This run uses the ASAP7 PDK with modified .lib files. The gates' delay, capacitance and power values were changed, so the results differ from those of the original ASAP7. The other PDK files (.lef, .gds, wire RC) are unchanged.

### config.mk
export PLATFORM = asap7
export DESIGN_NAME = vending_ctrl_multi_flat
export DESIGN_NICKNAME = d
export VERILOG_FILES = /design/src/rtl/vending_ctrl_multi_pkg.sv /design/src/rtl/vending_ctrl_multi_if.sv /design/src/rtl/vending_ctrl_multi_stock.sv /design/src/rtl/vending_ctrl_multi.sv /design/src/flat_wrapper.sv
export SDC_FILE = /design/constraint.sdc
export NUM_CORES = 1
export LEC_CHECK = 0
export ABC_AREA = 1
export BC_NLDM_LIB_FILES = /design/modified/asap7sc7p5t_AO_RVT_FF_nldm_211120.lib /design/modified/asap7sc7p5t_INVBUF_RVT_FF_nldm_220122.lib /design/modified/asap7sc7p5t_OA_RVT_FF_nldm_211120.lib /design/modified/asap7sc7p5t_SIMPLE_RVT_FF_nldm_211120.lib /design/modified/asap7sc7p5t_SEQ_RVT_FF_nldm_220123.lib
export BUFFER_PORTS_ARGS = -buffer_cell BUFx2_ASAP7_75t_R
export CORE_ASPECT_RATIO = 1.2
export CORE_UTILIZATION = 55
export CORNER = BC
export CTS_CLUSTER_DIAMETER = 40
export DETAILED_ROUTE_END_ITERATION = 10
export GPL_TIMING_DRIVEN = 0
export PLACE_DENSITY = 0.85
export SETUP_SLACK_MARGIN = 30.0
export SYNTH_ARGS = -nofsm -noshare
export SYNTH_HDL_FRONTEND = slang
export SYNTH_SLANG_ARGS = --single-unit
### constraint.sdc
# times in ps, capacitances in fF
create_clock -name clk -period 730 [get_ports clk]
set_clock_uncertainty 15 [all_clocks]
set_input_delay 73 -clock clk [delete_from_list [all_inputs] [get_ports clk]]
set_output_delay 73 -clock clk [all_outputs]
set_load 1 [all_outputs]
### src/rtl/vending_ctrl_multi_pkg.sv
// Shared definitions for the multi-product vending controller.
// Holds the FSM state encoding and the coin values in 25 kr units.
package vending_ctrl_multi_pkg;

    typedef enum logic [1:0] {
        ST_IDLE   = 2'd0,
        ST_CREDIT = 2'd1,
        ST_VEND   = 2'd2,
        ST_CHANGE = 2'd3
    } vend_state_e;

    localparam logic [2:0] COIN_25_VAL  = 3'd1;
    localparam logic [2:0] COIN_50_VAL  = 3'd2;
    localparam logic [2:0] COIN_100_VAL = 3'd4;

    // Simultaneous coins are summed; the worst case of 7 fits in three bits.
    function automatic logic [2:0] coin_sum(input logic c25, input logic c50, input logic c100);
        logic [2:0] s;
        s = '0;
        if (c25)  s = s + COIN_25_VAL;
        if (c50)  s = s + COIN_50_VAL;
        if (c100) s = s + COIN_100_VAL;
        return s;
    endfunction

endpackage

### src/rtl/vending_ctrl_multi_if.sv
// Coin/keypad front end to controller to actuator signal bundle.
// The master is the front end; the slave is the controller.
interface vending_ctrl_multi_if #(
    parameter int N_PROD   = 2,
    parameter int CREDIT_W = 4
);
    localparam int SEL_W = $clog2(N_PROD);

    logic                coin_25;
    logic                coin_50;
    logic                coin_100;
    logic [SEL_W-1:0]    sel;
    logic                vend_req;
    logic                cancel;
    logic                restock;
    logic                dispense;
    logic [SEL_W-1:0]    product;
    logic                change_pulse;
    logic                coin_reject;
    logic                sold_out;
    logic                busy;
    logic [CREDIT_W-1:0] credit;

    modport master (
        output coin_25, coin_50, coin_100, sel, vend_req, cancel, restock,
        input  dispense, product, change_pulse, coin_reject, sold_out, busy, credit
    );

    modport slave (
        input  coin_25, coin_50, coin_100, sel, vend_req, cancel, restock,
        output dispense, product, change_pulse, coin_reject, sold_out, busy, credit
    );

endinterface

### src/rtl/vending_ctrl_multi_stock.sv
// Per-product stock counters for the vending controller.
// Restock wins over a same-cycle decrement; counters saturate at zero.
module vending_ctrl_multi_stock #(
    parameter int N_PROD    = 2,
    parameter int STOCK_W   = 4,
    parameter int STOCK_MAX = 15,
    localparam int SEL_W    = $clog2(N_PROD),
    localparam int SEL_N    = 1 << SEL_W
) (
    input  logic             clk,
    input  logic             reset,
    input  logic [SEL_W-1:0] sel,
    input  logic             restock,
    input  logic             decrement,
    output logic [SEL_N-1:0] empty
);

    logic [STOCK_W-1:0] stock_q [N_PROD];
    logic [STOCK_W-1:0] stock_d [N_PROD];

    always_comb begin
        empty = '1;
        for (int i = 0; i < N_PROD; i++) begin
            stock_d[i] = stock_q[i];
            if (restock && (sel == SEL_W'(i))) begin
                stock_d[i] = STOCK_W'(STOCK_MAX);
            end else if (decrement && (sel == SEL_W'(i)) && (stock_q[i] != '0)) begin
                stock_d[i] = stock_q[i] - STOCK_W'(1);
            end
            empty[i] = (stock_q[i] == '0);
        end
    end

    // Indices above N_PROD-1 stay flagged empty so an out-of-range select never vends.
    always_ff @(posedge clk or negedge reset) begin
        if (!reset) begin
            for (int i = 0; i < N_PROD; i++) begin
                stock_q[i] <= STOCK_W'(STOCK_MAX);
            end
        end else begin
            for (int i = 0; i < N_PROD; i++) begin
                stock_q[i] <= stock_d[i];
            end
        end
    end

endmodule

### src/rtl/vending_ctrl_multi.sv
// Multi-product coin vending controller: credit accumulation, vend, serial change return.
// Every response is registered and appears the cycle after the triggering input.
module vending_ctrl_multi
    import vending_ctrl_multi_pkg::*;
#(
    parameter int N_PROD     = 2,
    parameter int PRICE      = 4,
    parameter int MAX_CREDIT = 12,
    parameter int CREDIT_W   = 4,
    parameter int STOCK_W    = 4,
    parameter int STOCK_MAX  = 15
) (
    input logic                 clk,
    input logic                 reset,
    vending_ctrl_multi_if.slave bus
);

    localparam int SEL_W = $clog2(N_PROD);
    localparam int SEL_N = 1 << SEL_W;
    localparam int SUM_W = CREDIT_W + 1;

    vend_state_e         state_q, state_d;
    logic [CREDIT_W-1:0] credit_q, credit_d;
    logic                dispense_q, dispense_d;
    logic [SEL_W-1:0]    product_q, product_d;
    logic                change_pulse_q, change_pulse_d;
    logic                coin_reject_q, coin_reject_d;
    logic                sold_out_q, sold_out_d;

    logic [2:0]          coin_val;
    logic                coin_any;
    logic                in_pay;
    logic                cancel_ok;
    logic                vend_try;
    logic                vend_ok;
    logic                sold_hit;
    logic                coin_ok;
    logic [SUM_W-1:0]    credit_sum;
    logic [SEL_N-1:0]    empty;

    vending_ctrl_multi_stock #(
        .N_PROD    (N_PROD),
        .STOCK_W   (STOCK_W),
        .STOCK_MAX (STOCK_MAX)
    ) u_stock (
        .clk       (clk),
        .reset     (reset),
        .sel       (bus.sel),
        .restock   (bus.restock),
        .decrement (vend_ok),
        .empty     (empty)
    );

    always_ff @(posedge clk or negedge reset) begin
        if (!reset) begin
            state_q        <= ST_IDLE;
            credit_q       <= '0;
            dispense_q     <= 1'b0;
            product_q      <= '0;
            change_pulse_q <= 1'b0;
            coin_reject_q  <= 1'b0;
            sold_out_q     <= 1'b0;
        end else begin
            state_q        <= state_d;
            credit_q       <= credit_d;
            dispense_q     <= dispense_d;
            product_q      <= product_d;
            change_pulse_q <= change_pulse_d;
            coin_reject_q  <= coin_reject_d;
            sold_out_q     <= sold_out_d;
        end
    end

    // Priority is cancel > vend > coins; coins lose to any accepted cancel or vend.
    always_comb begin
        coin_val   = coin_sum(bus.coin_25, bus.coin_50, bus.coin_100);
        coin_any   = (coin_val != '0);
        in_pay     = (state_q == ST_IDLE) || (state_q == ST_CREDIT);
        cancel_ok  = bus.cancel && (state_q == ST_CREDIT);
        vend_try   = bus.vend_req && !bus.cancel && (state_q == ST_CREDIT)
                     && (credit_q >= CREDIT_W'(PRICE));
        vend_ok    = vend_try && !empty[bus.sel];
        sold_hit   = vend_try && empty[bus.sel];
        credit_sum = {1'b0, credit_q} + SUM_W'(coin_val);
        coin_ok    = in_pay && coin_any && !cancel_ok && !vend_ok
                     && (credit_sum <= SUM_W'(MAX_CREDIT));

        state_d  = state_q;
        credit_d = credit_q;
        unique case (state_q)
            ST_IDLE, ST_CREDIT: begin
                if (cancel_ok) begin
                    state_d  = ST_CHANGE;
                    credit_d = credit_q - CREDIT_W'(1);
                end else if (vend_ok) begin
                    state_d  = ST_VEND;
                    credit_d = credit_q - CREDIT_W'(PRICE);
                end else if (coin_ok) begin
                    state_d  = ST_CREDIT;
                    credit_d = credit_sum[CREDIT_W-1:0];
                end
            end
            // Entering or staying in CHANGE pays one unit, so credit drops with each pulse.
            ST_VEND: begin
                if (credit_q != '0) begin
                    state_d  = ST_CHANGE;
                    credit_d = credit_q - CREDIT_W'(1);
                end else begin
                    state_d  = ST_IDLE;
                end
            end
            ST_CHANGE: begin
                if (credit_q != '0) begin
                    credit_d = credit_q - CREDIT_W'(1);
                end else begin
                    state_d  = ST_IDLE;
                end
            end
            default: begin
                state_d  = ST_IDLE;
                credit_d = '0;
            end
        endcase
    end

    always_comb begin
        dispense_d     = vend_ok;
        product_d      = vend_ok ? bus.sel : product_q;
        change_pulse_d = (state_d == ST_CHANGE);
        coin_reject_d  = coin_any && !coin_ok;
        sold_out_d     = sold_hit;
    end

    assign bus.dispense     = dispense_q;
    assign bus.product      = product_q;
    assign bus.change_pulse = change_pulse_q;
    assign bus.coin_reject  = coin_reject_q;
    assign bus.sold_out     = sold_out_q;
    assign bus.busy         = (state_q == ST_VEND) || (state_q == ST_CHANGE);
    assign bus.credit       = credit_q;

endmodule
### src/flat_wrapper.sv
// flat-port wrapper written by rule: the top's interface ports become plain ports
module vending_ctrl_multi_flat import vending_ctrl_multi_pkg::*;
#(
    parameter int N_PROD     = 2,
    parameter int PRICE      = 4,
    parameter int MAX_CREDIT = 12,
    parameter int CREDIT_W   = 4,
    parameter int STOCK_W    = 4,
    parameter int STOCK_MAX  = 15
)
  (clk, reset, bus_coin_25, bus_coin_50, bus_coin_100, bus_sel, bus_vend_req, bus_cancel, bus_restock, bus_dispense, bus_product, bus_change_pulse, bus_coin_reject, bus_sold_out, bus_busy, bus_credit);
  vending_ctrl_multi_if #(.N_PROD(N_PROD), .CREDIT_W(CREDIT_W)) bus_i ();
  input logic clk;
  input logic reset;
  input wire logic [$bits(bus_i.coin_25)-1:0] bus_coin_25;
  input wire logic [$bits(bus_i.coin_50)-1:0] bus_coin_50;
  input wire logic [$bits(bus_i.coin_100)-1:0] bus_coin_100;
  input wire logic [$bits(bus_i.sel)-1:0] bus_sel;
  input wire logic [$bits(bus_i.vend_req)-1:0] bus_vend_req;
  input wire logic [$bits(bus_i.cancel)-1:0] bus_cancel;
  input wire logic [$bits(bus_i.restock)-1:0] bus_restock;
  output wire logic [$bits(bus_i.dispense)-1:0] bus_dispense;
  output wire logic [$bits(bus_i.product)-1:0] bus_product;
  output wire logic [$bits(bus_i.change_pulse)-1:0] bus_change_pulse;
  output wire logic [$bits(bus_i.coin_reject)-1:0] bus_coin_reject;
  output wire logic [$bits(bus_i.sold_out)-1:0] bus_sold_out;
  output wire logic [$bits(bus_i.busy)-1:0] bus_busy;
  output wire logic [$bits(bus_i.credit)-1:0] bus_credit;
  assign bus_i.coin_25 = bus_coin_25;
  assign bus_i.coin_50 = bus_coin_50;
  assign bus_i.coin_100 = bus_coin_100;
  assign bus_i.sel = bus_sel;
  assign bus_i.vend_req = bus_vend_req;
  assign bus_i.cancel = bus_cancel;
  assign bus_i.restock = bus_restock;
  assign bus_dispense = bus_i.dispense;
  assign bus_product = bus_i.product;
  assign bus_change_pulse = bus_i.change_pulse;
  assign bus_coin_reject = bus_i.coin_reject;
  assign bus_sold_out = bus_i.sold_out;
  assign bus_busy = bus_i.busy;
  assign bus_credit = bus_i.credit;
  vending_ctrl_multi #(.N_PROD(N_PROD), .PRICE(PRICE), .MAX_CREDIT(MAX_CREDIT), .CREDIT_W(CREDIT_W), .STOCK_W(STOCK_W), .STOCK_MAX(STOCK_MAX)) u_core (.clk(clk), .reset(reset), .bus(bus_i));
endmodule
### asap7_excerpts/config.mk
# From asap7/config.mk (excerpt)
# The design's config.mk overrides what is set with ?=.
export DONT_USE_CELLS          = *x1p*_ASAP7* *xp*_ASAP7*
export DONT_USE_CELLS          += SDF* ICG*
export MIN_ROUTING_LAYER       ?= M2
export MIN_CLK_ROUTING_LAYER   ?= M4
export MAX_ROUTING_LAYER       ?= M7
### asap7_excerpts/tech.lef
# From asap7/lef/asap7_tech_1x_201209.lef (excerpt)
LAYER M2
  TYPE ROUTING ;
  DIRECTION HORIZONTAL ;
  WIDTH 0.018 ;
  PITCH 0.045 0.036 ;
END M2
LAYER M3
  TYPE ROUTING ;
  DIRECTION VERTICAL ;
  PITCH 0.036 ;
  WIDTH 0.018 ;
END M3
LAYER M4
  TYPE ROUTING ;
  DIRECTION HORIZONTAL ;
  PITCH 0.048 ;
  WIDTH 0.024 ;
END M4
LAYER M5
  TYPE ROUTING ;
  DIRECTION VERTICAL ;
  PITCH 0.048 ;
  WIDTH 0.024 ;
END M5
LAYER M6
  TYPE ROUTING ;
  DIRECTION HORIZONTAL ;
  PITCH 0.064 ;
  WIDTH 0.032 ;
END M6
LAYER M7
  TYPE ROUTING ;
  DIRECTION VERTICAL ;
  PITCH 0.064 ;
  WIDTH 0.032 ;
  TYPE ROUTING ;
  DIRECTION VERTICAL ;
END M7
# From asap7/lef/asap7sc7p5t_28_R_1x_220121a.lef (excerpt)
SITE asap7sc7p5t
  CLASS CORE ;
  SIZE 0.054 BY 0.270 ;
END asap7sc7p5t
### asap7_excerpts/setRC.tcl
# From asap7/setRC.tcl (excerpt)
# kohm/um and fF/um, for estimates until the routed wires are extracted.
set_layer_rc -layer M2 -resistance 4.62311E-02 -capacitance 1.84542E-01
set_layer_rc -layer M3 -resistance 3.63251E-02 -capacitance 1.53955E-01
set_layer_rc -layer M4 -resistance 2.03083E-02 -capacitance 1.89434E-01
set_layer_rc -layer M5 -resistance 1.93005E-02 -capacitance 1.71593E-01
set_layer_rc -layer M6 -resistance 1.18619E-02 -capacitance 1.76146E-01
set_layer_rc -layer M7 -resistance 1.25311E-02 -capacitance 1.47030E-01
set_wire_rc -signal -resistance 3.23151E-02 -capacitance 1.73323E-01
set_wire_rc -clock -resistance 5.13971E-02 -capacitance 1.44549E-01
### asap7_excerpts/modified/cells.lib
/* modified .lib: these are not the original PDK's values */
/* Excerpt of the modified library that the flow read. Cells: for some kinds of gate, the type with
   the most instances after synthesis of run 1. It also covers part of the worst setup path after
   synthesis of run 1. Delay tables are given for some arcs of that path, cut to the rows and
   columns near its slews and loads. Of an arc's conditions, only those that set its delay on the
   path are kept. Further tables are examples, with their first few index points only. Units and
   nominal conditions, the same in each file, are given once. Everything else is left out. */
/* /design/modified/asap7sc7p5t_AO_RVT_FF_nldm_211120.lib (modified) */
library (asap7sc7p5t_AO_RVT_FF_nldm_211120) {
  delay_model : table_lookup;
  capacitive_load_unit (1,ff);
  leakage_power_unit : "1pW";
  time_unit : "1ps";
  voltage_unit : "1V";
  input_threshold_pct_fall : 50;
  input_threshold_pct_rise : 50;
  nom_voltage : 0.77;
  output_threshold_pct_fall : 50;
  output_threshold_pct_rise : 50;
  slew_lower_threshold_pct_fall : 10;
  slew_lower_threshold_pct_rise : 10;
  slew_upper_threshold_pct_fall : 90;
  slew_upper_threshold_pct_rise : 90;
  lu_table_template (delay_template_7x7_x1) {
    variable_1 : input_net_transition;
    variable_2 : total_output_net_capacitance;
  }
  cell (AO21x1_ASAP7_75t_R) {
    area : 0.08748;
    leakage_power () {
      value : 130.404;
    }
    pin (Y) {
      direction : output;
      function : "(A1 * A2) + (B)";
      timing () {
        related_pin : "A1";
        timing_sense : positive_unate;
        timing_type : combinational;
        cell_rise (delay_template_7x7_x1) {
          index_1 ("5, 10, 20");
          index_2 ("0.72, 1.44, 2.88");
          values ( \
            "18.0891, 21.4261, 27.4033", \
            "19.3771, 22.7196, 28.6888", \
            "21.5096, 24.9133, 30.946" \
          );
        }
      }
    }
    pin (A1) {
      direction : input;
      capacitance : 0.861811;
      rise_capacitance : 0.861811;
      fall_capacitance : 0.85012;
    }
    pin (A2) {
      direction : input;
      capacitance : 0.8815;
      rise_capacitance : 0.8815;
      fall_capacitance : 0.881261;
    }
    pin (B) {
      direction : input;
      capacitance : 0.881904;
      rise_capacitance : 0.871277;
      fall_capacitance : 0.881904;
    }
  }
}
/* /design/modified/asap7sc7p5t_INVBUF_RVT_FF_nldm_220122.lib (modified) */
library (asap7sc7p5t_INVBUF_RVT_FF_nldm_211120) {
  lu_table_template (delay_template_7x7_x1) {
    variable_1 : input_net_transition;
    variable_2 : total_output_net_capacitance;
  }
  cell (BUFx4f_ASAP7_75t_R) {
    area : 0.11664;
    leakage_power () {
      value : 229.623;
    }
    pin (Y) {
      direction : output;
      function : "A";
      timing () {
        related_pin : "A";
        timing_sense : positive_unate;
        timing_type : combinational;
        cell_rise (delay_template_7x7_x1) {
          index_1 ("5, 10");
          index_2 ("2.88, 5.76");
          values ( \
            "10.4911, 12.474", \
            "11.7944, 13.7453" \
          );
        }
      }
    }
    pin (A) {
      direction : input;
      capacitance : 1.12265;
      rise_capacitance : 1.12265;
      fall_capacitance : 1.12207;
    }
  }
  cell (INVx1_ASAP7_75t_R) {
    area : 0.04374;
    leakage_power () {
      value : 52.5121;
    }
    pin (Y) {
      direction : output;
      function : "!A";
      timing () {
        related_pin : "A";
        timing_sense : negative_unate;
        timing_type : combinational;
        cell_rise (delay_template_7x7_x1) {
          index_1 ("5, 10, 20");
          index_2 ("0.72, 1.44, 2.88");
          values ( \
            "4.01549, 5.54232, 8.53211", \
            "5.15819, 6.84248, 9.8188", \
            "6.77535, 9.01259, 12.538" \
          );
        }
      }
    }
    pin (A) {
      direction : input;
      capacitance : 0.656367;
      rise_capacitance : 0.656331;
      fall_capacitance : 0.656367;
    }
  }
}
/* /design/modified/asap7sc7p5t_OA_RVT_FF_nldm_211120.lib (modified) */
library (asap7sc7p5t_OA_RVT_FF_nldm_211120) {
  lu_table_template (delay_template_7x7_x1) {
    variable_1 : input_net_transition;
    variable_2 : total_output_net_capacitance;
  }
  power_lut_template (power_template_7x7_x1) {
    variable_1 : input_transition_time;
    variable_2 : total_output_net_capacitance;
  }
  cell (OAI21x1_ASAP7_75t_R) {
    area : 0.11664;
    leakage_power () {
      value : 216.116;
    }
    pin (Y) {
      direction : output;
      function : "(!A1 * !A2) + (!B)";
      timing () {
        related_pin : "B";
        timing_sense : negative_unate;
        timing_type : combinational;
        when : "(!A1 * A2)";
        cell_rise (delay_template_7x7_x1) {
          index_1 ("10, 20, 40");
          index_2 ("0.72, 1.44");
          values ( \
            "5.59725, 6.86517", \
            "7.28393, 9.00853", \
            "9.57349, 11.9187" \
          );
        }
      }
      internal_power () {
        related_pin : "B";
        when : "(!A1 * A2)";
        rise_power (power_template_7x7_x1) {
          index_1 ("5, 10");
          index_2 ("0.72, 1.44");
          values ( \
            "0.242099, 0.24678", \
            "0.23649, 0.239315" \
          );
        }
      }
    }
    pin (A1) {
      direction : input;
      capacitance : 1.21443;
      rise_capacitance : 1.21443;
      fall_capacitance : 1.20042;
    }
    pin (A2) {
      direction : input;
      capacitance : 1.05734;
      rise_capacitance : 1.05606;
      fall_capacitance : 1.05734;
    }
    pin (B) {
      direction : input;
      capacitance : 1.35131;
      rise_capacitance : 1.3507;
      fall_capacitance : 1.35131;
    }
  }
}
/* /design/modified/asap7sc7p5t_SIMPLE_RVT_FF_nldm_211120.lib (modified) */
library (asap7sc7p5t_SIMPLE_RVT_FF_nldm_250407) {
  lu_table_template (delay_template_7x7) {
    variable_1 : input_net_transition;
    variable_2 : total_output_net_capacitance;
  }
  power_lut_template (power_template_7x7) {
    variable_1 : input_transition_time;
    variable_2 : total_output_net_capacitance;
  }
  cell (AND3x1_ASAP7_75t_R) {
    area : 0.08748;
    cell_leakage_power : 72.865;
    leakage_power () {
      value : 72.865;
    }
    pin (Y) {
      direction : output;
      function : "(A * B * C)";
      timing () {
        related_pin : "A";
        timing_sense : positive_unate;
        timing_type : combinational;
        cell_rise (delay_template_7x7) {
          index_1 ("5, 10, 20");
          index_2 ("0.72, 1.44");
          values ( \
            "21.6464, 25.1645", \
            "23.3721, 26.8707", \
            "26.7929, 30.3098" \
          );
        }
      }
    }
    pin (A) {
      direction : input;
      capacitance : 0.601056;
      rise_capacitance : 0.600228;
      fall_capacitance : 0.601056;
    }
    pin (B) {
      direction : input;
      capacitance : 0.563451;
      rise_capacitance : 0.563451;
      fall_capacitance : 0.553174;
    }
    pin (C) {
      direction : input;
      capacitance : 0.593784;
      rise_capacitance : 0.593784;
      fall_capacitance : 0.5828;
    }
  }
  cell (FAx1_ASAP7_75t_R) {
    area : 0.20412;
    cell_leakage_power : 328.672;
    leakage_power () {
      value : 328.672;
    }
    pin (CON) {
      direction : output;
      function : "(!A * !B) + (!A * !CI) + (!B * !CI)";
    }
    pin (SN) {
      direction : output;
      function : "(A * B * !CI) + (A * !B * CI) + (!A * B * CI) + (!A * !B * !CI)";
      timing () {
        related_pin : "CI";
        timing_sense : positive_unate;
        timing_type : combinational;
        when : "(!A * B)";
        cell_fall (delay_template_7x7) {
          index_1 ("20, 40");
          index_2 ("0.72, 1.44, 2.88");
          values ( \
            "32.6629, 42.5912, 62.0155", \
            "38.2499, 48.797, 68.6315" \
          );
        }
      }
    }
    pin (A) {
      direction : input;
      capacitance : 2.3702;
      rise_capacitance : 2.3702;
      fall_capacitance : 2.36802;
    }
    pin (B) {
      direction : input;
      capacitance : 2.6007;
      rise_capacitance : 2.5969;
      fall_capacitance : 2.6007;
    }
    pin (CI) {
      direction : input;
      capacitance : 1.9155;
      rise_capacitance : 1.91289;
      fall_capacitance : 1.9155;
    }
  }
  cell (NAND2x1_ASAP7_75t_R) {
    area : 0.08748;
    cell_leakage_power : 101.502;
    leakage_power () {
      value : 101.502;
    }
    pin (Y) {
      direction : output;
      function : "(!A) + (!B)";
      timing () {
        related_pin : "A";
        timing_sense : negative_unate;
        timing_type : combinational;
        cell_fall (delay_template_7x7) {
          index_1 ("20, 40");
          index_2 ("0.72, 1.44, 2.88");
          values ( \
            "9.15761, 11.4627, 15.5362", \
            "10.7331, 13.6696, 18.5788" \
          );
        }
      }
      timing () {
        related_pin : "B";
        timing_sense : negative_unate;
        timing_type : combinational;
        cell_fall (delay_template_7x7) {
          index_1 ("20, 40");
          index_2 ("0.72, 1.44, 2.88");
          values ( \
            "9.03176, 11.9504, 16.5886", \
            "10.8166, 14.7335, 20.8686" \
          );
        }
      }
    }
    pin (A) {
      direction : input;
      capacitance : 1.19767;
      rise_capacitance : 1.19767;
      fall_capacitance : 1.16029;
    }
    pin (B) {
      direction : input;
      capacitance : 1.19941;
      rise_capacitance : 1.19762;
      fall_capacitance : 1.19941;
    }
  }
  cell (NOR2x1_ASAP7_75t_R) {
    area : 0.08748;
    cell_leakage_power : 53.6713;
    leakage_power () {
      value : 53.6713;
    }
    pin (Y) {
      direction : output;
      function : "(!A * !B)";
      timing () {
        related_pin : "A";
        timing_sense : negative_unate;
        timing_type : combinational;
        cell_fall (delay_template_7x7) {
          index_1 ("20, 40, 80");
          index_2 ("2.88, 5.76");
          values ( \
            "14.0136, 19.6772", \
            "18.1327, 24.873", \
            "23.6528, 32.4961" \
          );
        }
      }
      internal_power () {
        related_pin : "B";
        rise_power (power_template_7x7) {
          index_1 ("5, 10");
          index_2 ("0.72, 1.44, 2.88");
          values ( \
            "0.413772, 0.423334, 0.431025", \
            "0.40314, 0.41107, 0.421521" \
          );
        }
      }
    }
    pin (A) {
      direction : input;
      capacitance : 1.30733;
      rise_capacitance : 1.2633;
      fall_capacitance : 1.30733;
    }
    pin (B) {
      direction : input;
      capacitance : 1.32503;
      rise_capacitance : 1.32503;
      fall_capacitance : 1.32268;
    }
  }
  cell (OR3x1_ASAP7_75t_R) {
    area : 0.08748;
    cell_leakage_power : 175.464;
    leakage_power () {
      value : 175.464;
    }
    pin (Y) {
      direction : output;
      function : "(A) + (B) + (C)";
      timing () {
        related_pin : "A";
        timing_sense : positive_unate;
        timing_type : combinational;
        cell_rise (delay_template_7x7) {
          index_1 ("5, 10, 20");
          index_2 ("0.72, 1.44, 2.88");
          values ( \
            "13.2808, 16.0479, 21.2345", \
            "15.1516, 17.9223, 23.1189", \
            "17.7071, 20.5176, 25.7854" \
          );
        }
      }
    }
    pin (A) {
      direction : input;
      capacitance : 0.862877;
      rise_capacitance : 0.862877;
      fall_capacitance : 0.861256;
    }
    pin (B) {
      direction : input;
      capacitance : 0.809407;
      rise_capacitance : 0.793927;
      fall_capacitance : 0.809407;
    }
    pin (C) {
      direction : input;
      capacitance : 0.853074;
      rise_capacitance : 0.835775;
      fall_capacitance : 0.853074;
    }
  }
  cell (TIEHIx1_ASAP7_75t_R) {
    area : 0.04374;
    cell_leakage_power : 2.02374;
    leakage_power () {
      value : 2.02374;
    }
    pin (H) {
      direction : output;
      function : "1";
    }
  }
  cell (XOR2x2_ASAP7_75t_R) {
    area : 0.16038;
    cell_leakage_power : 334.366;
    leakage_power () {
      value : 334.366;
    }
    pin (Y) {
      direction : output;
      function : "(A * !B) + (!A * B)";
      timing () {
        related_pin : "A";
        timing_sense : non_unate;
        timing_type : combinational;
        cell_rise (delay_template_7x7) {
          index_1 ("5, 10, 20");
          index_2 ("1.44, 2.88");
          values ( \
            "21.8279, 24.2709", \
            "23.2145, 25.6613", \
            "25.6259, 28.0747" \
          );
        }
      }
    }
    pin (A) {
      direction : input;
      capacitance : 0.906202;
      rise_capacitance : 0.836034;
      fall_capacitance : 0.906202;
    }
    pin (B) {
      direction : input;
      capacitance : 0.984383;
      rise_capacitance : 0.984383;
      fall_capacitance : 0.978432;
    }
  }
}
/* /design/modified/asap7sc7p5t_SEQ_RVT_FF_nldm_220123.lib (modified) */
library (asap7sc7p5t_SEQ_RVT_FF_nldm_220123) {
  lu_table_template (delay_template_7x7) {
    variable_1 : input_net_transition;
    variable_2 : total_output_net_capacitance;
  }
  power_lut_template (passive_power_template_7x1) {
    variable_1 : input_transition_time;
  }
  cell (DFFASRHQNx1_ASAP7_75t_R) {
    area : 0.37908;
    leakage_power () {
      value : 228.805;
    }
    pin (QN) {
      direction : output;
      function : "IQN";
      timing () {
        related_pin : "CLK";
        timing_sense : non_unate;
        timing_type : rising_edge;
        cell_rise (delay_template_7x7) {
          index_1 ("5, 10");
          index_2 ("2.88, 5.76, 11.52");
          values ( \
            "61.1231, 73.8981, 95.6292", \
            "63.1401, 75.9124, 97.6924" \
          );
        }
      }
    }
    pin (CLK) {
      direction : input;
      capacitance : 0.457868;
      rise_capacitance : 0.457868;
      fall_capacitance : 0.457692;
      internal_power () {
        when : "(!D * !RESETN * !SETN * !QN)";
        rise_power (passive_power_template_7x1) {
          index_1 ("5, 10, 20");
          values ( \
            "0.21408, 0.210982, 0.207982" \
          );
        }
      }
    }
    pin (D) {
      direction : input;
      capacitance : 0.56732;
      rise_capacitance : 0.56732;
      fall_capacitance : 0.564665;
    }
    pin (RESETN) {
      direction : input;
      capacitance : 0.730647;
      rise_capacitance : 0.730647;
      fall_capacitance : 0.728276;
    }
    pin (SETN) {
      direction : input;
      capacitance : 1.05966;
      rise_capacitance : 1.05752;
      fall_capacitance : 1.05966;
    }
    ff (IQN,IQNN) {
      clear : "!SETN";
      clocked_on : "CLK";
      next_state : "!D";
      preset : "!RESETN";
    }
  }
}
# results with the modified .lib
== Word level (Yosys, flattened, before mapping) ==
Index checks and enable logic that the tools add are counted.
Widths: inputs -> output; s select.
Operators by class
  $lt $le $gt $ge: 3
  add/subtract/negate cells: 7
  reductions and logical operators: 36
  muxes and demuxes: 20
  equality and inequality tests: 6
  bitwise gates (word level): 1
Operators by type and width (number)
  $mux 4: 8
  $logic_and 1x1->1: 17
  $reduce_bool 4->1: 3
  $sub 4x1->4 const B: 3
  $mux 2: 5
  $logic_not 4->1: 2
  $pmux 4 s2: 1
  $eq 2x2->1 const B: 3
  $mux 3: 2
  $pmux 2 s3: 1
  $add 4x3->5: 1
  $le 5x4->1 const B: 1
  $logic_not 1->1: 5
  $ge 4x3->1 const B: 1
  $ne 4x1->1 const B: 1
  $reduce_bool 2->1: 2
  $reduce_or 2->1: 2
  $sub 4x3->4 const B: 1
  $add 3x2->3 const B: 1
  $add 3x3->3 const B: 1
  $mux 1: 3
  $reduce_bool 3->1: 1
  $eq 2x1->1 const B: 1
  $logic_not 2->1: 1
  5 further kinds: 6
Word-level totals
  bits of input ports: 9
  flip-flop bits (word level): 19
  word-level logic and storage cells: 82
  output and inout bits: 10

== Logic depth before layout (Yosys ltp) ==
Gate-level depths: netlist of run 1.
  word-level depth: 15
  mapped depth: 14
  gate-level depth less buffers: 14

== Modules after synthesis ==
From an unflattened synthesis of run 1, not the netlist that was laid out.
Unflattened totals
  cell total of the unflattened synthesis: 179
  area total of the unflattened synthesis: 21.885 um^2
Modules (own cells, without submodules)
  vending_ctrl_multi: times used 1, cells an instance 111, area an instance 13.530 um^2, sequential area each 4.170 um^2
  vending_ctrl_multi_stock: times used 1, cells an instance 68, area an instance 8.354 um^2, sequential area each 3.033 um^2

== Worst setup path before layout of run 1 ==
No wires, ideal clock.
  path type: reg-to-reg
  start point: reg u_core.credit_q[0] (netlist: u_core.bus.credit[0])
  end point: reg u_core.credit_q[0] (netlist: u_core.bus.credit[0])
  required time: 694.9 ps
  setup time: 20.1 ps
  period minus slack after synthesis: 287.7 ps
  slack: 442.3 ps
  buffers on the path: 0
  arrival time: 252.6 ps
  cell stages (with the launch flop): 10
  path through: DFFASRHQNx1 -> NOR2x1 -> FAx1 -> NAND2x1 -> NAND2x1 -> NOR2x1 -> OAI21x1 -> NAND2x2 -> NAND2x1 -> OAI21x1
On the way
  cells in the longest elaborated chain, start to end: 8
  elaborated cells on any way between the ends: 19
  classes of those cells: add/sub (3); order compare (2); eq/ne (2); mux (5); reduce/logical (7)
RTL lines
  start: declaration: line vending_ctrl_multi.sv:23  | logic [CREDIT_W-1:0] credit_q, credit_d;
  start signal: assignment: line vending_ctrl_multi.sv:65  | credit_q <= credit_d;
  branches (longest 8 deep; another with $add 4x3->5)
Parallel ways; which one is timed is not known. The select of a mux whose other input is x is not followed.
A chain may end at the register's enable or synchronous reset.

== Worst setup path in the final report of run 1 ==
  start point: reg u_core.credit_q[0] (netlist: u_core.bus.credit[0])
  end point: reg u_core.credit_q[1] (netlist: u_core.bus.credit[1])
Same word-level chain as after synthesis.

== Cells and area after synthesis of run 1, for the excerpt's cell types ==
Instances and area
  INVx1: number 40, total area 1.750 um^2
  NOR2x1: number 25, total area 2.187 um^2
  DFFASRHQNx1: number 19, total area 7.203 um^2
  OAI21x1: number 18, total area 2.100 um^2
  NAND2x1: number 17, total area 1.487 um^2
  AO21x1: number 8, total area 0.700 um^2
  XOR2x2: number 5, total area 0.802 um^2
  AND3x1: number 3, total area 0.262 um^2
  OR3x1: number 2, total area 0.175 um^2
  FAx1: number 1, total area 0.204 um^2
  BUFx4f: number 1, total area 0.117 um^2
  TIEHIx1: number 1, total area 0.044 um^2
  types not in the excerpt (12): number 22, total area 2.318 um^2
  all cells: number 162, total area 19.348 um^2

== Cell delays on the worst setup path before layout of run 1 ==
No wires, ideal clock.
Start of the path
  path type: reg-to-reg
  clock arrival at the launching flip-flop: 0.0 ps
Arcs
  DFFASRHQNx1: pins CLK->QN, edges rise->rise, input slew 0.0 ps, load capacitance 5.25 fF, cell delay 69.6 ps
  NOR2x1: pins A->Y, edges rise->fall, input slew 54.1 ps, load capacitance 3.22 fF, cell delay 21.0 ps
  FAx1: pins CI->SN, edges fall->fall, input slew 24.7 ps, load capacitance 2.36 fF, cell delay 56.5 ps
  NAND2x1: pins A->Y, edges fall->rise, input slew 44.3 ps, load capacitance 1.20 fF, cell delay 23.1 ps
  NAND2x1: pins A->Y, edges rise->fall, input slew 24.9 ps, load capacitance 1.31 fF, cell delay 11.6 ps
  NOR2x1: pins A->Y, edges fall->rise, input slew 13.4 ps, load capacitance 2.43 fF, cell delay 11.1 ps
  OAI21x1: pins A1->Y, edges rise->fall, input slew 15.0 ps, load capacitance 6.16 fF, cell delay 18.2 ps
  NAND2x2: pins B->Y, edges fall->rise, input slew 31.1 ps, load capacitance 4.82 fF, cell delay 22.5 ps
  NAND2x1: pins B->Y, edges rise->fall, input slew 27.0 ps, load capacitance 1.35 fF, cell delay 12.5 ps
  OAI21x1: pins B->Y, edges fall->rise, input slew 16.4 ps, load capacitance 0.57 fF, cell delay 6.3 ps
At the end point
  arrival time: 252.6 ps
  required time: 694.9 ps
  slack: 442.3 ps

# results with the modified .lib
==> results of run 1 <==
sequential cells by signal, summed over array words and instances (netlist names):
register / count
u_core.u_stock.stock_q: 8
u_core.bus.credit: 4
u_core.state_q: 2
u_core.bus.change_pulse: 1
u_core.bus.coin_reject: 1
u_core.bus.dispense: 1
u_core.bus.product: 1
u_core.bus.sold_out: 1
layout make-up:
cell class | instances | area [µm²]
well taps | 46 | 1.34
fillers | 183 | 10.1
tie cells | 19 | 0.831
inverters | 48 | 2.27
clock buffers | 3 | 0.219
clock inverters | 1 | 0.0875
repair buffers | 18 | 1.31
plain buffers | 2 | 0.204
multi-input cells | 92 | 9.62
flip-flops and latches | 19 | 7.20
cell families after synthesis:
group / count (synthesis) / synth area share (%)
flops: 19 / 37.2
compound gates: 33 / 19.0
xor+xnor: 6 / 4.97
buf+inv: 50 / 12.8
fa+ha+maj: 1 / 1.06
simple gates: 52 / 24.7
other cells: 1 / 0.226
critical path: cells and delay by family (launching register included):
family	cells	cell delay, ps
adder cells (fa/ha/maj)	1	63
AO/OA/AOI/OAI	2	26
AND/OR/NAND/NOR	6	112
flip-flops	1	79
cells in the final DEF (no fill, tap or decap):
cell type,instances
AND3x1,3
AND4x1,2
AO21x1,8
AO21x2,1
AOI21x1,2
BUFx2,21
BUFx3,1
BUFx4f,1
DFFASRHQNx1,19
FAx1,1
INVx1,40
INVx2,6
INVx4,3
NAND2x1,17
NAND2x2,1
NAND3x1,1
NOR2x1,25
NOR3x1,1
OA21x2,1
OAI21x1,18
OAI22x1,3
OR3x1,2
TIEHIx1,19
XNOR2x2,1
XOR2x2,5
stage by stage:
stage / setup slack (ps) / util [%]
after detailed placement: 410 / 68.6
after global placement: 417 / 68.6
after floorplan: 442 / -
final: 417 / 69.6
after global routing: 406 / 69.6
after CTS: 417 / 69.6
path summary, 6_finish.rpt:
| path | end | slack [ps] | depth (start not counted) |
|---|---|---|---|
| setup / recovery | u_core.bus.credit[1] | 417 | 9 |
| hold / removal | u_core.bus.sold_out | 23 | 1 |
| setup reg to reg | u_core.bus.credit[1] | 417 | 9 |
| hold reg to reg | u_core.u_stock.stock_q[3] | 34 | 1 |
| max in group asynchronous | u_core.u_stock.stock_q[1] | 639 | 1 |
| min in group clk | u_core.u_stock.stock_q[3] | 34 | 3 |
metal layers:
layer / GRT usage (%) / up-vias / routed length, µm
M1: - / 540 / -
M2: 12.3 / 709 / 109
M3: 13.7 / 54 / 158
M4: 1.53 / 15 / 16
M5: 2.14 / 0 / 14
M6: 0 / 0 / 0
M7: 0 / - / 0
power by group through the flow:
stage                     logic, mW  clock network, mW  registers (mW)
final                         0.126             0.0181          0.0406
after global routing          0.132             0.0194          0.0412
after CTS                     0.126             0.0188          0.0408
after detailed placement      0.126                  0          0.0415
after global placement        0.124                  0          0.0413
after floorplan               0.108                  0          0.0407
==> impl_metrics.py, run 1 <==
metrics = {
    "run_status": {
        "status": "finished clean",
    },
    "worst_setup_path": {
        "cp.required_ps": 729,
        "crit_slowest_cell": "DFFASRHQNx1",
        "crit_fanout": 5,
        "start_kind": "flop",
        "crit_top_cell": "NAND2x1",
        "rr_startpoint": "u_core.bus.credit[0]",
        "worstPathCellList": "NOR2x1, FAx1, NAND2x1, NAND2x1, NOR2x1, OAI21x1, NAND2x2, NAND2x1, OAI21x1",
        "crit_path_start": "u_core.bus.credit[0]",
        "critPathCaptureType": "flop",
        "slowest_delay_ps": 79,
        "critical_path_class": "flop to flop",
        "worstPathArrival_ps": 312,
    },
    "global_routing": {
        "grt-ovfl-total": 0,
        "grt_pass1_wl_um": 514,
        "track_usage_pct": 6.12,
        "grt_pass1_vias": 1294,
        "grt_max_degree": 20,
    },
    "power": {
        "p_leak_nw": 18.4,
        "switching_power_mw": 0.105,
        "p_seq_share_pct": 22.0,
        "power_frac_comb_pct": 68.1,
        "p_int_mw": 0.0797,
        "p_clk_share_pct": 9.8,
        "peakVddDrop_mv": 5.52,
        "power.density_nw_per_um2": 7980,
        "p_total_mw": 0.184,
        "swShare_pct": 56.8,
    },
    "drt": {
        "wl_per_cell_um": 1.21,
        "vias": 1318,
        "firstDrtPassIters": 2,
        "drtIter0Drc": 11,
        "drt-total-wl_um": 299,
        "drc": 0,
        "ant_nets": 0,
        "via_per_inst": 5.31,
    },
    "clocking": {
        "hold_buffers": 0,
        "insertion_delay_ps": 29,
        "cts_repair_resize_count": 0,
        "cts_max_path_buffers": 2,
        "cts.clk_slew.worst_paths_ps": 22,
        "cts_buffers": 3,
        "cts_sinks": 19,
        "cts-root-buf": "BUFx2",
        "cts_setup_buffers": 0,
        "cts_tree": "done",
        "h-tree-depth": 1,
    },
    "yosys": {
        "synth.cell_area_um2": 19.3,
        "synth-seq-area-share_pct": 37.2,
        "synth_top_area_cell": "DFFASRHQNx1",
        "synth_warnings": 1,
        "synth.area.top_cells": "DFFASRHQNx1 37%, NOR2x1 11%, OAI21x1 11%",
        "avgSynthCellArea_um2": 0.119,
        "async_reset_ff_share_pct": 100,
        "yosysTopAreaCellShare_pct": 37.2,
        "synth-seq-cells": 19,
        "post_synth_num_cell_types": 24,
        "synth_cells": 162,
        "synth.most_common_cell": "INVx1",
        "synthTopCellsByCount": "40 x INVx1, 25 x NOR2x1, 19 x DFFASRHQNx1",
        "synth-main-ff-cell": "DFFASRHQNx1",
    },
    "cells_and_area": {
        "fin_nets": 213,
        "fin_area_um2": 23.1,
        "final_cells": 248,
        "area_growth_pct": 19.4,
        "n_antenna_cell": 0,
        "drive_gt1_share_pct": 20.3,
    },
    "sta": {
        "tns_ps": 0,
        "rsz0062_at_grt": "false",
        "setup_violations": 0,
        "tightest_slew_ps": 66.4,
        "hold-worst-slack_ps": 22.9,
        "layout_min_cycle_time_ps": 313,
        "hold_violations": 0,
        "finalCritPeriodShare_pct": 42.9,
        "slew_headroom_pct": 79.3,
        "max_freq_mhz": 3190,
        "maxSlewViolCount": 0,
    },
    "floorplanning": {
        "num_io_pins": 19,
        "start_util_pct": 58.3,
        "die_h_um": 8.50,
        "design.die.area_um2": 63.0,
        "die_w_um": 7.41,
        "core-area_um2": 33.2,
        "rows": 23,
    },
    "place": {
        "dpl.cell_count": 244,
        "port-buffer-count": 18,
        "dp_hpwl_um": 256,
        "gp_congestion": 0.485,
        "placed_area_um2": 22.8,
    },
    "min_path": {
        "hp-class": "primary input to asynchronous set/reset pin",
    },
    "run": {
        "drv_cap": 0,
    },
}
Power figures use the tool's default switching activity.
==> inputs of run 2 (changes only) <==
==> constraint.sdc (replaced) <==
# times in ps, capacitances in fF
create_clock -name clk -period 290 [get_ports clk]
set_clock_uncertainty 15 [all_clocks]
set_input_delay 29 -clock clk [delete_from_list [all_inputs] [get_ports clk]]
set_output_delay 29 -clock clk [all_outputs]
set_load 1 [all_outputs]
# results with the modified .lib
==> impl_metrics.py, run 2 (synthesized netlist as in run 1, its figures left out) <==
metrics = {
    "run_status": {
        "status": "finished clean",
    },
    "worst_setup_path": {
        "crit_fanout": 4,
        "crit_top_cell": "NOR2x1",
        "critical-path-top-delay-family": "flip-flops",
        "critPathCaptureType": "flop",
        "cp.required_ps": 288,
        "r2r_slack_ps": 32,
        "path_buf_inv": 3,
        "critical_path_class": "flop to flop",
        "r2r.worst_path.cells": 12,
        "worstPathArrival_ps": 256,
        "worstPathCellList": "NOR2x1, FAx1, BUFx3, NAND2x1, NAND2x1, NOR2x1, OAI21x1, INVx1, OAI21x1, INVx2, NOR2x1, NOR2x1",
        "start_kind": "flop",
        "cp.depth": 12,
        "slowest_delay_ps": 64,
        "crit_slowest_cell": "DFFASRHQNx1",
    },
    "drt": {
        "firstDrtPassIters": 2,
        "drtIter0Drc": 29,
        "drc": 0,
        "top_layer": "M5",
        "dr_wl_m4_um": 25,
        "drt-total-wl_um": 352,
        "ant_nets": 0,
        "via_per_inst": 5.31,
        "wl_per_cell_um": 1.29,
        "drt-m2-wl_um": 112,
        "dr_wl_m3_um": 202,
        "vias": 1445,
    },
    "sta": {
        "rsz0062_at_grt": "false",
        "tns_ps": 0,
        "tightest_slew_ps": 54.3,
        "hold_violations": 0,
        "setup_violations": 0,
        "hold-worst-slack_ps": 2.13,
        "finalCritPeriodShare_pct": 89.0,
        "maxSlewViolCount": 0,
        "layout_min_cycle_time_ps": 258,
        "slew_headroom_pct": 83.0,
        "max_freq_mhz": 3880,
    },
    "floorplanning": {
        "die_w_um": 7.41,
        "rows": 23,
        "start_util_pct": 58.3,
        "core-area_um2": 33.2,
        "num_io_pins": 19,
        "design.die.area_um2": 63.0,
        "die_h_um": 8.50,
    },
    "cells_and_area": {
        "max_flop_register": "u_core.u_stock.stock_q",
        "final.fill_count": 163,
        "multi_input_area_um2": 9.62,
        "largest_reg_flops": 8,
        "seqCellArea_um2": 7.20,
        "fin_util_pct": 75.8,
        "area_growth_pct": 30.1,
        "final_common_cell": "INVx1",
        "final_cell_mix": "40 x INVx1, 26 x BUFx2, 25 x NOR2x1",
        "fin_nets": 237,
        "n_antenna_cell": 0,
        "drive_gt1_share_pct": 28.8,
    },
    "place": {
        "dp_hpwl_um": 266,
        "port-buffer-count": 18,
        "gp_congestion": 0.479,
    },
    "clocking": {
        "cts_tree": "done",
        "cts_max_path_buffers": 2,
        "cts_buffers": 3,
        "h-tree-depth": 1,
        "cts_sinks": 19,
        "cts.clk_slew.worst_paths_ps": 20,
        "insertion_delay_ps": 28,
        "cts-root-buf": "BUFx2",
    },
    "min_path": {
        "hp-class": "primary input to flop",
        "hold_depth": 4,
    },
    "global_routing": {
        "grt_pass1_wl_um": 599,
        "grt_pass1_vias": 1424,
        "grt-ovfl-total": 0,
        "grt_max_degree": 20,
        "track_usage_pct": 7.20,
    },
    "power": {
        "power.density_nw_per_um2": 20800,
        "peakVddDrop_mv": 14.0,
        "p_total_mw": 0.524,
        "p_leak_nw": 21.1,
    },
    "run": {
        "drv_cap": 0,
    },
}
==> run 2: changes by cell type in the layout (fill, tap and decap cells not counted), sizes merged <==
cell,delta
BUF,+25
INV,-1
==> run 2: cell type report <==
| type | instances | share of cell area, % |
|---|---|---|
| multi-input cells | 92 | 38.2 |
| flip-flops and latches | 19 | 28.6 |
| repair buffers | 42 | 13.3 |
| inverters | 48 | 9.03 |
| well taps | 46 | 5.33 |
| tie cells | 19 | 3.30 |
| clock buffers | 4 | 1.45 |
| plain buffers | 2 | 0.811 |
==> run 2: final timing paths <==
| path | startpoint | to |
|---|---|---|
| worst max register to register | u_core.bus.credit[0] | u_core.bus.credit[3] |
| worst min-delay path | bus_sel | u_core.u_stock.stock_q[7] |
| worst min register to register | u_core.u_stock.stock_q[7] | u_core.u_stock.stock_q[7] |
| worst max-delay path | u_core.bus.credit[0] | u_core.bus.credit[3] |
| max in group asynchronous | reset | u_core.u_stock.stock_q[0] |
| min in group asynchronous | reset | u_core.bus.sold_out |
==> run 2: tightest hold or removal path: cells and delay by family <==
family                 cells  cell delay [ps]
AO/OA/AOI/OAI              1                6
buffers and inverters      2               19
AND/OR/NAND/NOR            1               10
==> run 2: metal layers <==
layer  vias to the layer above  track usage [%]
M6                           0                0
M5                           0             1.66
M4                          13             1.85
M3                          76             17.1
M7                           -                0
M2                         768             13.9
M1                         588                -
==> run 2: repair_timing <==
action / CTS / global route
pin swaps: 4 / 9
endpoints found under the setup margin: 6 / 6
endpoints found under the hold margin: 20 / 0
setup buffers: 11 / 8
resized for setup: 0 / 0
hold buffers: 5 / 0
==> run 2: report_power, final <==
| group | switching [mW] | internal (mW) |
|---|---|---|
| logic | 0.237 | 0.144 |
| registers | 0.0113 | 0.0807 |
| clock network | 0.0294 | 0.0221 |
==> run 2: through the flow <==
stage / setup slack (ps) / instance area [µm²] / instances
4_1_cts: 30.5 / 24.5 / 264
2_1_floorplan: 2.31 / 20.1 / 180
5_1_grt: 26.1 / 25.2 / 272
3_3_place_gp: -13.6 / 22.8 / 244
3_5_place_dp: -19.1 / 22.8 / 244
6_report: 32.0 / 25.2 / 272
